--- config.mk ---
export PLATFORM = asap7
export DESIGN_NAME = alu_dispatch_buffer_flat
export DESIGN_NICKNAME = d
export VERILOG_FILES = /design/src/rtl/alu_dispatch_buffer_pkg.sv /design/src/rtl/alu_dispatch_buffer_if.sv /design/src/rtl/alu_dispatch_buffer_multi_port_fifo.sv /design/src/rtl/alu_dispatch_buffer.sv /design/src/flat_wrapper.sv
export SDC_FILE = /design/constraint.sdc
export NUM_CORES = 2
export LEC_CHECK = 0
export ABC_CLOCK_PERIOD_IN_PS = 517
export BUFFER_PORTS_ARGS = -buffer_cell BUFx2_ASAP7_75t_R
export CORE_ASPECT_RATIO = 0.6
export CORE_UTILIZATION = 28
export CORNER = TC
export CTS_CLUSTER_SIZE = 12
export DETAILED_ROUTE_END_ITERATION = 7
export GPL_ROUTABILITY_DRIVEN = 1
export GPL_TIMING_DRIVEN = 1
export PLACE_DENSITY = 0.48
export SETUP_SLACK_MARGIN = 5.0
export SYNTH_ARGS = -nofsm -noshare
export SYNTH_HDL_FRONTEND = slang
export SYNTH_HIERARCHICAL = 1
export SYNTH_MINIMUM_KEEP_SIZE = 0
export SYNTH_SLANG_ARGS = --single-unit
--- constraint.sdc ---
# times in ps, capacitances in fF
create_clock -name clk -period 517 [get_ports clk]
set_input_delay 25.85 -clock clk [delete_from_list [all_inputs] [get_ports clk]]
set_output_delay 25.85 -clock clk [all_outputs]
set_load 3 [all_outputs]
--- src/rtl/alu_dispatch_buffer_pkg.sv ---
// alu_dispatch_buffer_pkg: shared instruction type, dispatch widths and lane-count helpers
package alu_dispatch_buffer_pkg;
  localparam int PIPE_WIDTH = 3;
  localparam int ALU_DISP_DEPTH = 8;
  localparam int LANE_CW = $clog2(PIPE_WIDTH + 1);
  typedef struct packed {
    logic [31:0] pc;
    logic [3:0]  op;
    logic [5:0]  dst;
    logic [5:0]  src1;
    logic [5:0]  src2;
  } instruction_t;
  function automatic logic [LANE_CW-1:0] popcount(input logic [PIPE_WIDTH-1:0] v);
    popcount = '0;
    for (int i = 0; i < PIPE_WIDTH; i++) popcount = popcount + LANE_CW'(v[i]);
  endfunction
  // number of consecutive ones from bit 0; anything above the first zero is ignored
  function automatic logic [LANE_CW-1:0] therm_count(input logic [PIPE_WIDTH-1:0] v);
    logic run;
    run = 1'b1;
    therm_count = '0;
    for (int i = 0; i < PIPE_WIDTH; i++) begin
      run = run & v[i];
      therm_count = therm_count + LANE_CW'(run);
    end
  endfunction
endpackage

--- src/rtl/alu_dispatch_buffer_if.sv ---
// alu_dispatch_buffer_if: rename-side and RS-side handshake bundle of the dispatch buffer
interface alu_dispatch_buffer_if;
  import alu_dispatch_buffer_pkg::*;
  logic [PIPE_WIDTH-1:0]         ren_valid;
  instruction_t [PIPE_WIDTH-1:0] ren_bundle;
  logic                          ren_rdy;
  logic [PIPE_WIDTH-1:0]         rs_rdy;
  instruction_t [PIPE_WIDTH-1:0] rs_entry;
  logic [PIPE_WIDTH-1:0]         rs_we;
  modport master (input ren_valid, ren_bundle, rs_rdy, output ren_rdy, rs_entry, rs_we);
  modport slave (output ren_valid, ren_bundle, rs_rdy, input ren_rdy, rs_entry, rs_we);
endinterface

--- src/rtl/alu_dispatch_buffer_multi_port_fifo.sv ---
// multi_port_fifo: circular queue with compacting multi-lane writes and lane-ordered reads from head
module multi_port_fifo
  import alu_dispatch_buffer_pkg::*;
#(
  parameter int DEPTH = ALU_DISP_DEPTH
) (
  input  logic                          clk,
  input  logic                          rst,
  input  logic                          clr,
  input  logic [PIPE_WIDTH-1:0]         wr_mask,
  input  instruction_t [PIPE_WIDTH-1:0] wr_data,
  input  logic [LANE_CW-1:0]            rd_cnt,
  output instruction_t [PIPE_WIDTH-1:0] rd_data,
  output logic [$clog2(DEPTH):0]        count
);
  localparam int AW = $clog2(DEPTH);
  localparam int CW = AW + 1;
  logic [AW-1:0] head_q, head_d, tail_q, tail_d;
  logic [CW-1:0] count_q, count_d;
  logic [LANE_CW-1:0] wr_cnt;
  instruction_t mem_q [DEPTH];
  instruction_t mem_d [DEPTH];
  // place each valid write lane in the next free slot after tail, in ascending lane order
  always_comb begin
    logic [LANE_CW-1:0] off;
    mem_d = mem_q;
    off = '0;
    for (int i = 0; i < PIPE_WIDTH; i++)
      if (wr_mask[i]) begin
        mem_d[tail_q + AW'(off)] = wr_data[i];
        off = off + LANE_CW'(1);
      end
  end
  // pointer and occupancy update; a clear discards all traffic of the cycle
  always_comb begin
    wr_cnt = popcount(wr_mask);
    head_d = clr ? '0 : head_q + AW'(rd_cnt);
    tail_d = clr ? '0 : tail_q + AW'(wr_cnt);
    count_d = clr ? '0 : count_q + CW'(wr_cnt) - CW'(rd_cnt);
  end
  // control registers with asynchronous active-low reset
  always_ff @(posedge clk or negedge rst)
    if (!rst) begin
      head_q <= '0;
      tail_q <= '0;
      count_q <= '0;
    end else begin
      head_q <= head_d;
      tail_q <= tail_d;
      count_q <= count_d;
    end
  // storage carries no reset; only slots between head and tail are ever read out
  always_ff @(posedge clk) mem_q <= mem_d;
  // read lane j always shows the entry j places behind head
  always_comb
    for (int j = 0; j < PIPE_WIDTH; j++) rd_data[j] = mem_q[head_q + AW'(j)];
  assign count = count_q;
endmodule

--- src/rtl/alu_dispatch_buffer.sv ---
// alu_dispatch_buffer: in-order rename-to-RS dispatch queue with RS back-pressure, flush and stall
module alu_dispatch_buffer
  import alu_dispatch_buffer_pkg::*;
#(
  parameter int BUF_DEPTH = ALU_DISP_DEPTH
) (
  input  logic                       clk,
  input  logic                       rst,
  input  logic                       flush,
  input  logic                       cache_stall,
  alu_dispatch_buffer_if.master      io,
  output logic [$clog2(BUF_DEPTH):0] buf_count
);
  localparam int CW = $clog2(BUF_DEPTH) + 1;
  logic [LANE_CW-1:0] k, n;
  logic [PIPE_WIDTH-1:0] push_mask;
  instruction_t [PIPE_WIDTH-1:0] rd_data;
  // accept only with a whole bundle of room by registered count; dispatch min(count, RS room)
  always_comb begin
    io.ren_rdy = !flush && !cache_stall && (CW'(BUF_DEPTH) - buf_count >= CW'(PIPE_WIDTH));
    k = therm_count(io.rs_rdy);
    n = (flush || cache_stall) ? '0 : (CW'(k) < buf_count ? k : LANE_CW'(buf_count));
    push_mask = io.ren_rdy ? io.ren_valid : '0;
    for (int j = 0; j < PIPE_WIDTH; j++) begin
      io.rs_we[j] = LANE_CW'(j) < n;
      io.rs_entry[j] = io.rs_we[j] ? rd_data[j] : '0;
    end
  end
  multi_port_fifo #(.DEPTH(BUF_DEPTH)) u_fifo (
    .clk(clk),
    .rst(rst),
    .clr(flush),
    .wr_mask(push_mask),
    .wr_data(io.ren_bundle),
    .rd_cnt(n),
    .rd_data(rd_data),
    .count(buf_count)
  );
endmodule
--- src/flat_wrapper.sv ---
// flat-port wrapper written by rule: the top's interface ports become plain ports
module alu_dispatch_buffer_flat import alu_dispatch_buffer_pkg::*;
#(
  parameter int BUF_DEPTH = ALU_DISP_DEPTH
)
  (clk, rst, flush, cache_stall, buf_count, io_ren_valid, io_ren_bundle, io_rs_rdy, io_ren_rdy, io_rs_entry, io_rs_we);
  alu_dispatch_buffer_if io_i ();
  input  logic clk;
  input  logic rst;
  input  logic flush;
  input  logic cache_stall;
  output logic [$clog2(BUF_DEPTH):0] buf_count;
  input wire logic [$bits(io_i.ren_valid)-1:0] io_ren_valid;
  input wire logic [$bits(io_i.ren_bundle)-1:0] io_ren_bundle;
  input wire logic [$bits(io_i.rs_rdy)-1:0] io_rs_rdy;
  output wire logic [$bits(io_i.ren_rdy)-1:0] io_ren_rdy;
  output wire logic [$bits(io_i.rs_entry)-1:0] io_rs_entry;
  output wire logic [$bits(io_i.rs_we)-1:0] io_rs_we;
  assign io_i.ren_valid = io_ren_valid;
  assign io_i.ren_bundle = io_ren_bundle;
  assign io_i.rs_rdy = io_rs_rdy;
  assign io_ren_rdy = io_i.ren_rdy;
  assign io_rs_entry = io_i.rs_entry;
  assign io_rs_we = io_i.rs_we;
  alu_dispatch_buffer #(.BUF_DEPTH(BUF_DEPTH)) u_core (.clk(clk), .rst(rst), .flush(flush), .cache_stall(cache_stall), .io(io_i), .buf_count(buf_count));
endmodule
## Yosys cells after proc, flatten, opt, wreduce, memory -nomap -nowiden

Index checks and enable logic that the tools add are counted.

| word-level totals | value |
|---|---|
| register bits after elaboration | 442 |
| bits of input ports | 172 |
| output and inout bits | 170 |
| word-level logic and storage cells | 119 |

| cells by class | value |
|---|---|
| add/subtract/negate cells | 14 |
| order comparisons | 14 |
| multiplexer cells | 32 |
| bitwise gates (word level) | 8 |
| reductions and logical operators | 8 |

Operators with widths:

| cell | count |
|---|---|
| $bwmux W432 | 3 |
| $mux W432 | 3 |
| $mux W54 | 12 |
| $bmux W54 S3 | 3 |
| $demux W54 S3 | 3 |
| $ge A4 B4 Y1 const B | 6 |
| $not A3 Y4 | 6 |
| $add A3 B2 Y3 | 4 |
| $lt A4 B1 Y1 const B | 3 |
| $mux W3 | 3 |
| $mux W2 | 3 |
| $logic_and A1 B1 Y1 | 5 |
| $add A1 B1 Y2 | 2 |
| $add A2 B1 Y2 | 2 |
| $add A4 B2 Y4 | 1 |
| $ge A4 B2 Y1 const B | 1 |
| $lt A1 B2 Y1 const A | 2 |
| $lt A2 B4 Y1 | 1 |
| $mux W4 | 1 |
| $sub A4 B2 Y4 | 1 |
| $sub A4 B4 Y4 const A | 1 |
| $add A3 B1 Y3 const B | 1 |
| $add A3 B2 Y3 const B | 1 |
| $add A2 B1 Y2 const B | 1 |
| other kinds (5) | 7 |

## Logic depth before layout (Yosys ltp)

| logic depth | value |
|---|---|
| depth after elaboration | 15 |
| depth in mapped cells | 14 |
| gate-level depth less buffers | 11 |

## Hierarchy

Netlist, hierarchy kept.

By module, submodules not included:

| module | times used | cells each | area each (um^2) | seq. area each (um^2) |
|---|---|---|---|---|
| multi_port_fifo | 1 | 4,400 | 517.692 | 129.762 |
| alu_dispatch_buffer | 1 | 208 | 19.391 | 0.000 |

## Worst setup path before layout

No wires, ideal clock.

| timing path | value |
|---|---|
| kind | register to register |
| from | register u_core.u_fifo.count_q[2], in the netlist u_core/u_fifo/count[2] |
| to | register u_core/u_fifo/mem_q[162] (netlist bit) |
| library setup time | 20.1 ps |
| arrival time | 526.7 ps |
| required time | 496.9 ps |
| path slack | -29.9 ps |
| cell stages (with the launch flop) | 13 |
| path buffers | 1 |
| period minus slack after synthesis | 546.9 ps |
| cells stage by stage | DFFASRHQNx1 > INVx1 > INVx1 > OA31x2 > AND3x1 > INVx2 > FAx1 > INVx1 > NAND2x1 > AOI21x1 > AO21x1 > BUFx2 > OA211x2 |

| on the way | value |
|---|---|
| word-level cells in the longest chain between the ends | 15 |
| elaborated cells between the ends (all ways) | 26 |
| those cells by class | 4 x add/sub; 5 x order compare; 12 x mux; 2 x bitwise; 3 x reduce/logical |

Ends and longest elaborated chain:

| what | line | text |
|---|---|---|
| start, declared | alu_dispatch_buffer_multi_port_fifo.sv:19 | `logic [CW-1:0] count_q, count_d;` |
| start signal, assigned | alu_dispatch_buffer_multi_port_fifo.sv:50 | `count_q <= count_d;` |
| $sub A4 B4 Y4 (*) | alu_dispatch_buffer.sv:20 | `io.ren_rdy = !flush && !cache_stall && (CW'(BUF_DEPTH) - buf_count >= CW'(PIPE_WIDTH));` |
| $ge A4 B2 Y1 (*) | alu_dispatch_buffer.sv:20 |  |
| $logic_and A1 B1 Y1 (*) | alu_dispatch_buffer.sv:20 |  |
| $mux W3 (*) | alu_dispatch_buffer.sv:23 | `push_mask = io.ren_rdy ? io.ren_valid : '0;` |
| via u_core.push_mask[0] | alu_dispatch_buffer.sv:16 | `logic [PIPE_WIDTH-1:0] push_mask;` |
| $mux W1 | alu_dispatch_buffer_multi_port_fifo.sv:29 | `if (wr_mask[i]) begin` |
| $add A2 B1 Y2 or $add A3 B2 Y3 (tied branches) | alu_dispatch_buffer_multi_port_fifo.sv:31, alu_dispatch_buffer_multi_port_fifo.sv:30 |  |
| $mux W2 or $not A3 Y4 (tied branches) | alu_dispatch_buffer_multi_port_fifo.sv:29, alu_dispatch_buffer_multi_port_fifo.sv:30 |  |
| $add A3 B2 Y3, or another cell as far along | alu_dispatch_buffer_multi_port_fifo.sv:30 | `mem_d[tail_q + AW'(off)] = wr_data[i];` |
| $not A3 Y4 (not written as such) or $logic_and A1 B1 Y1 (tied branches) | alu_dispatch_buffer_multi_port_fifo.sv:30 |  |
| $ge A4 B4 Y1 (not written as such), or another cell as far along | alu_dispatch_buffer_multi_port_fifo.sv:30 |  |
| $logic_and A1 B1 Y1 (not written as such) or $demux W54 S3 (tied branches) | alu_dispatch_buffer_multi_port_fifo.sv:30 |  |
| $mux W54 (not written as such) or $bwmux W432 (tied branches) | alu_dispatch_buffer_multi_port_fifo.sv:30 |  |
| $demux W54 S3 or $mux W432 (tied branches) | alu_dispatch_buffer_multi_port_fifo.sv:30, alu_dispatch_buffer_multi_port_fifo.sv:29 |  |
| $bwmux W432 | alu_dispatch_buffer_multi_port_fifo.sv:30 |  |
| $mux W432 (*) | alu_dispatch_buffer_multi_port_fifo.sv:29 |  |
| end signal, assigned | alu_dispatch_buffer_multi_port_fifo.sv:53 | `always_ff @(posedge clk) mem_q <= mem_d;` |
| end, declared | alu_dispatch_buffer_multi_port_fifo.sv:21 | `instruction_t mem_q [DEPTH];` |

Mark *: on every way through the listed nets, which the timed path passes. The rest lies on a longest branch.

==> impl_results.rst <==
.. list-table::
   :header-rows: 1

   * - Metric
     - Value
   * - Setup repair after global routing missed its margin
     - yes
   * - Die Outline Area
     - 2103 um^2
   * - Type of destination of the critical path
     - output pin
   * - Switching component of the power
     - 1.945 mW
   * - Mean Syn Cell Area
     - 0.1166 um^2
   * - Utilization after layout
     - 0.3239
   * - Worst slack at placement
     - 9.941 ps
   * - DRC violations left
     - 0
   * - Insertion delay to the later sink of the worst-skew pair
     - 89 ps
   * - Setup violations, final
     - 20
   * - WS Path Type
     - reg -> out
   * - Remaining number of nets flagged by the antenna check after routing
     - 0
   * - Register bit count reported by yosys
     - 442
   * - M4 layer wire length in the routed design
     - 3.737 mm
   * - Count of buffers inserted at the top-level ports
     - 341
   * - Total routed wire length on the M2 layer
     - 10.22 mm
   * - First-iteration detailed-routing DRC count
     - 1,557
   * - Static Leakage
     - 647.9 nW
   * - Signed area change from the synthesized netlist to the final layout
     - 14.96%
   * - Share of total power in combinational logic
     - 0.458
   * - Number of antenna cells inserted
     - 0
   * - Net total in the final layout
     - 5,380
   * - Hold Worst Slack
     - 10.11 ps
   * - Final worst slack
     - -31.82 ps
   * - Cell taking the most area after synthesis
     - DFFHQNx1_ASAP7_75t_R
   * - Fraction of layout cells with a size suffix above 1
     - 0.4661
   * - M3 WL
     - 9.783 mm
   * - Standard cell core area
     - 1906 um^2
   * - Synth unique cells
     - 55
   * - Num CTS Buffers
     - 42
   * - WL per Instance
     - 4.348 um
   * - Final min period
     - 548.8 ps
   * - Total number of vias
     - 52,782
   * - Detailed-router iteration count before antenna repair
     - 5
   * - Vias in the first global route
     - 42,737
   * - Std-Cell Rows
     - 125
   * - Wire length of the first global-routing pass
     - 32.27 mm
   * - Leading cell types by total area after synthesis
     - DFFHQNx1_ASAP7_75t_R (23%), OA211x2_ASAP7_75t_R (9.6%), AO22x1_ASAP7_75t_R (8.3%)
   * - Largest family of logic cells by synthesized area
     - compound AO/OA/AOI/OAI gates
   * - Xor and xnor area share after synthesis
     - 0.004805
   * - Area fraction of the dominant cell type after synthesis
     - 0.2345
   * - Compound-Gate Fraction of Synth Area
     - 0.4068
   * - Post-synthesis adder-cell area fraction
     - 0.002253
   * - Fill cell instance count of the final layout
     - 9,126
   * - Startpoint type of the worst setup path
     - register
   * - Simple-gate area share of the yosys netlist
     - 0.2465
   * - Critical path arrival
     - 523 ps
   * - DP Cell Count
     - 5,058
   * - Switching portion of total power
     - 0.3369
   * - Clock network fraction of total power
     - 0.220
   * - Non-filler instance count after layout
     - 5,588
   * - Max Freq
     - 1822 MHz
   * - Part of the Yosys area used for sequential elements
     - 0.2416
   * - Largest net degree at the start of global routing
     - 110
   * - Leading cell types in the layout, fill and taps excluded
     - BUFx2_ASAP7_75t_R (806), AND2x2_ASAP7_75t_R (469), OA211x2_ASAP7_75t_R (440), DFFHQNx1_ASAP7_75t_R (432), AO22x1_ASAP7_75t_R (339)
   * - Required time at the endpoint of the critical path
     - 491 ps
   * - Die outline height
     - 35.93 um
   * - Largest fanout on the critical path
     - 94
   * - Classification of the worst-slack hold path
     - in -> reg
   * - Clk sinks
     - 442
   * - Synth Cell Area
     - 537.1 um^2
   * - Maximum clock path buffer count
     - 3
   * - Die outline width
     - 58.54 um
   * - Number of top-level design ports
     - 342
   * - Max-Cap Viols
     - 0
   * - Violated checks
     - slew limit, setup timing
   * - Final routed wirelength across all metal layers
     - 24.30 mm
   * - Cell at the root of the clock tree
     - BUFx16f_ASAP7_75t_R
   * - Worst Max-Slew Pin Slew
     - 328.4 ps
   * - Slew margin rel.
     - -0.02615
   * - Share of the clock period used by the worst path after layout
     - 1.062
   * - Vias per cell
     - 9.446
   * - Outcome
     - complete, but fails checks
   * - GRT overflow
     - 0
   * - H-tree levels
     - 2
   * - Routability-driven placement congestion ratio
     - 0.5972
   * - Final hold violations
     - 0
   * - Final worst clock skew
     - 9.472 ps
   * - Internal portion of total power
     - 3.827 mW
   * - Syn. warnings
     - 34
   * - Synth Instances
     - 4,608
   * - Hold Path Stages
     - 4
   * - Global-route usage over all layers
     - 0.1312
   * - Sequential share of power
     - 0.322
   * - Worst ir drop on vdd
     - 4290 uV
   * - Clock tree from TritonCTS
     - done
   * - CTS clk-pin slew, worst paths
     - 14 ps
   * - Final Max Tran Viols
     - 13
   * - Power per cell area
     - 9350 nW/um^2
   * - Dpl hpwl
     - 15.53 mm
   * - Most common cell after layout, fill and taps aside
     - BUFx2_ASAP7_75t_R
   * - Initial cell density of the core
     - 0.2817
   * - Worst r2r path cells
     - 15
-- cells by family (layout without fill, tap and decap cells) --
| logic type | count (synthesis) | count (layout) |
|---|---|---|
| AOI/OAI and AO/OA | 1831 | 1831 |
| xor gates and xnor gates | 16 | 16 |
| DFF | 442 | 442 |
| other | 1 | 10 |
| buffers and inverters | 827 | 1421 |
| adders and majority gates | 7 | 7 |
| and+or+nand+nor | 1484 | 1484 |
-- sequential cells by signal, summed over array words and instances, names as in the netlist --
name and count:
u_core/u_fifo/count 4, u_core/u_fifo/mem_q 432, u_core/u_fifo/tail_q 3, u_core/u_fifo/head_q 3
-- cell usage after synthesis, drive strengths merged --
cell         n
OR4         29
INV        343
AO222        6
TIEHI        1
OA21       233
DFFHQN     432
AO22       340
OA31         1
OAI21        2
AOI221      28
XNOR2       10
AOI22       28
NAND2      336
AO21       336
OA22        56
AO31         1
OR2         40
FA           4
AO32        15
AND4        14
BUF        484
AOI21       86
OR3        234
AO211        1
OA211      440
NOR2       256
OR5          1
NAND3        2
AND2       475
DFFASRHQN   10
AND5         2
AO221      257
XOR2         6
AOI211       1
MAJ          3
AND3        92
NOR3         3
-- power groups by stage --
stage | combinational, mW | clock, mW | sequential (mW)
2_1_floorplan | 2.06 | 0 | 1.84
3_3_place_gp | 2.49 | 0 | 1.88
3_5_place_dp | 2.49 | 0 | 1.88
4_1_cts | 2.61 | 1.27 | 1.85
5_1_grt | 2.75 | 1.30 | 1.87
6_report | 2.65 | 1.27 | 1.86
-- per-stage QoR --
step	cell area (um^2)	total power [mW]	TNS [ps]
5_1_grt	617.4	5.922	0
2_1_floorplan	537.7	3.902	0
6_report	617.4	5.773	-299.6
3_3_place_gp	561.4	4.373	0
3_5_place_dp	561.4	4.376	0
4_1_cts	614.9	5.725	0
-- layer usage --
| layer | GRT usage | part of all wire | vias to the layer above |
|---|---|---|---|
| M7 | 0 | 0 | - |
| M6 | 0 | 0.00033 | 0 |
| M5 | 0.01874 | 0.022 | 8 |
| M4 | 0.06373 | 0.15 | 485 |
| M3 | 0.2210 | 0.40 | 4828 |
| M2 | 0.3436 | 0.42 | 29541 |
| M1 | - | - | 17920 |
-- critical path, stage by stage, from the launching register on --
cell and delay (ps):
DFFASRHQNx1_ASAP7_75t_R 72, BUFx3_ASAP7_75t_R 29, BUFx3_ASAP7_75t_R 24, BUFx24_ASAP7_75t_R 31, OA211x2_ASAP7_75t_R 100, OR3x1_ASAP7_75t_R 31, OA21x2_ASAP7_75t_R 24, AND3x2_ASAP7_75t_R 21
BUFx2_ASAP7_75t_R 24
-- final timing paths --
check / start / endpoint / slack [ps]
worst max-delay path: u_core/u_fifo/head_q[1] / io_rs_entry[144] / -32
worst min-delay path: io_ren_bundle[135] / u_core/u_fifo/mem_q[297] / 10
worst max register to register: u_core/u_fifo/count[1] / u_core/u_fifo/mem_q[337] / 16
worst min register to register: u_core/u_fifo/mem_q[124] / u_core/u_fifo/mem_q[124] / 71
max in group asynchronous: rst / u_core/u_fifo/tail_q[1] / 476
min in group asynchronous: rst / u_core/u_fifo/count[0] / 16
-- layout make-up --
type / count / area (um^2) / area share
Sequential cell: 442 / 129.8 / 0.2102
Clock inverter: 2 / 0.5832 / 0.0009446
Tie cell: 10 / 0.4374 / 0.0007084
Tap cell: 377 / 10.99 / 0.01781
Clock buffer: 49 / 18.71 / 0.03030
Timing Repair Buffer: 1027 / 86.46 / 0.1400
Multi-Input combinational cell: 3338 / 355.2 / 0.5752
Inverter: 343 / 15.31 / 0.02480
-- timing repair --
action | CTS | global route
endpoints found under the setup margin | 147 | 82
gates cloned | 0 | 1
endpoints found under the hold margin | 451 | 0
pin swaps | 0 | 10
setup buffers | 5 | 10
resized for setup | 0 | 33
hold buffers | 463 | 0
Note: power is estimated with default switching activity, not from simulation.
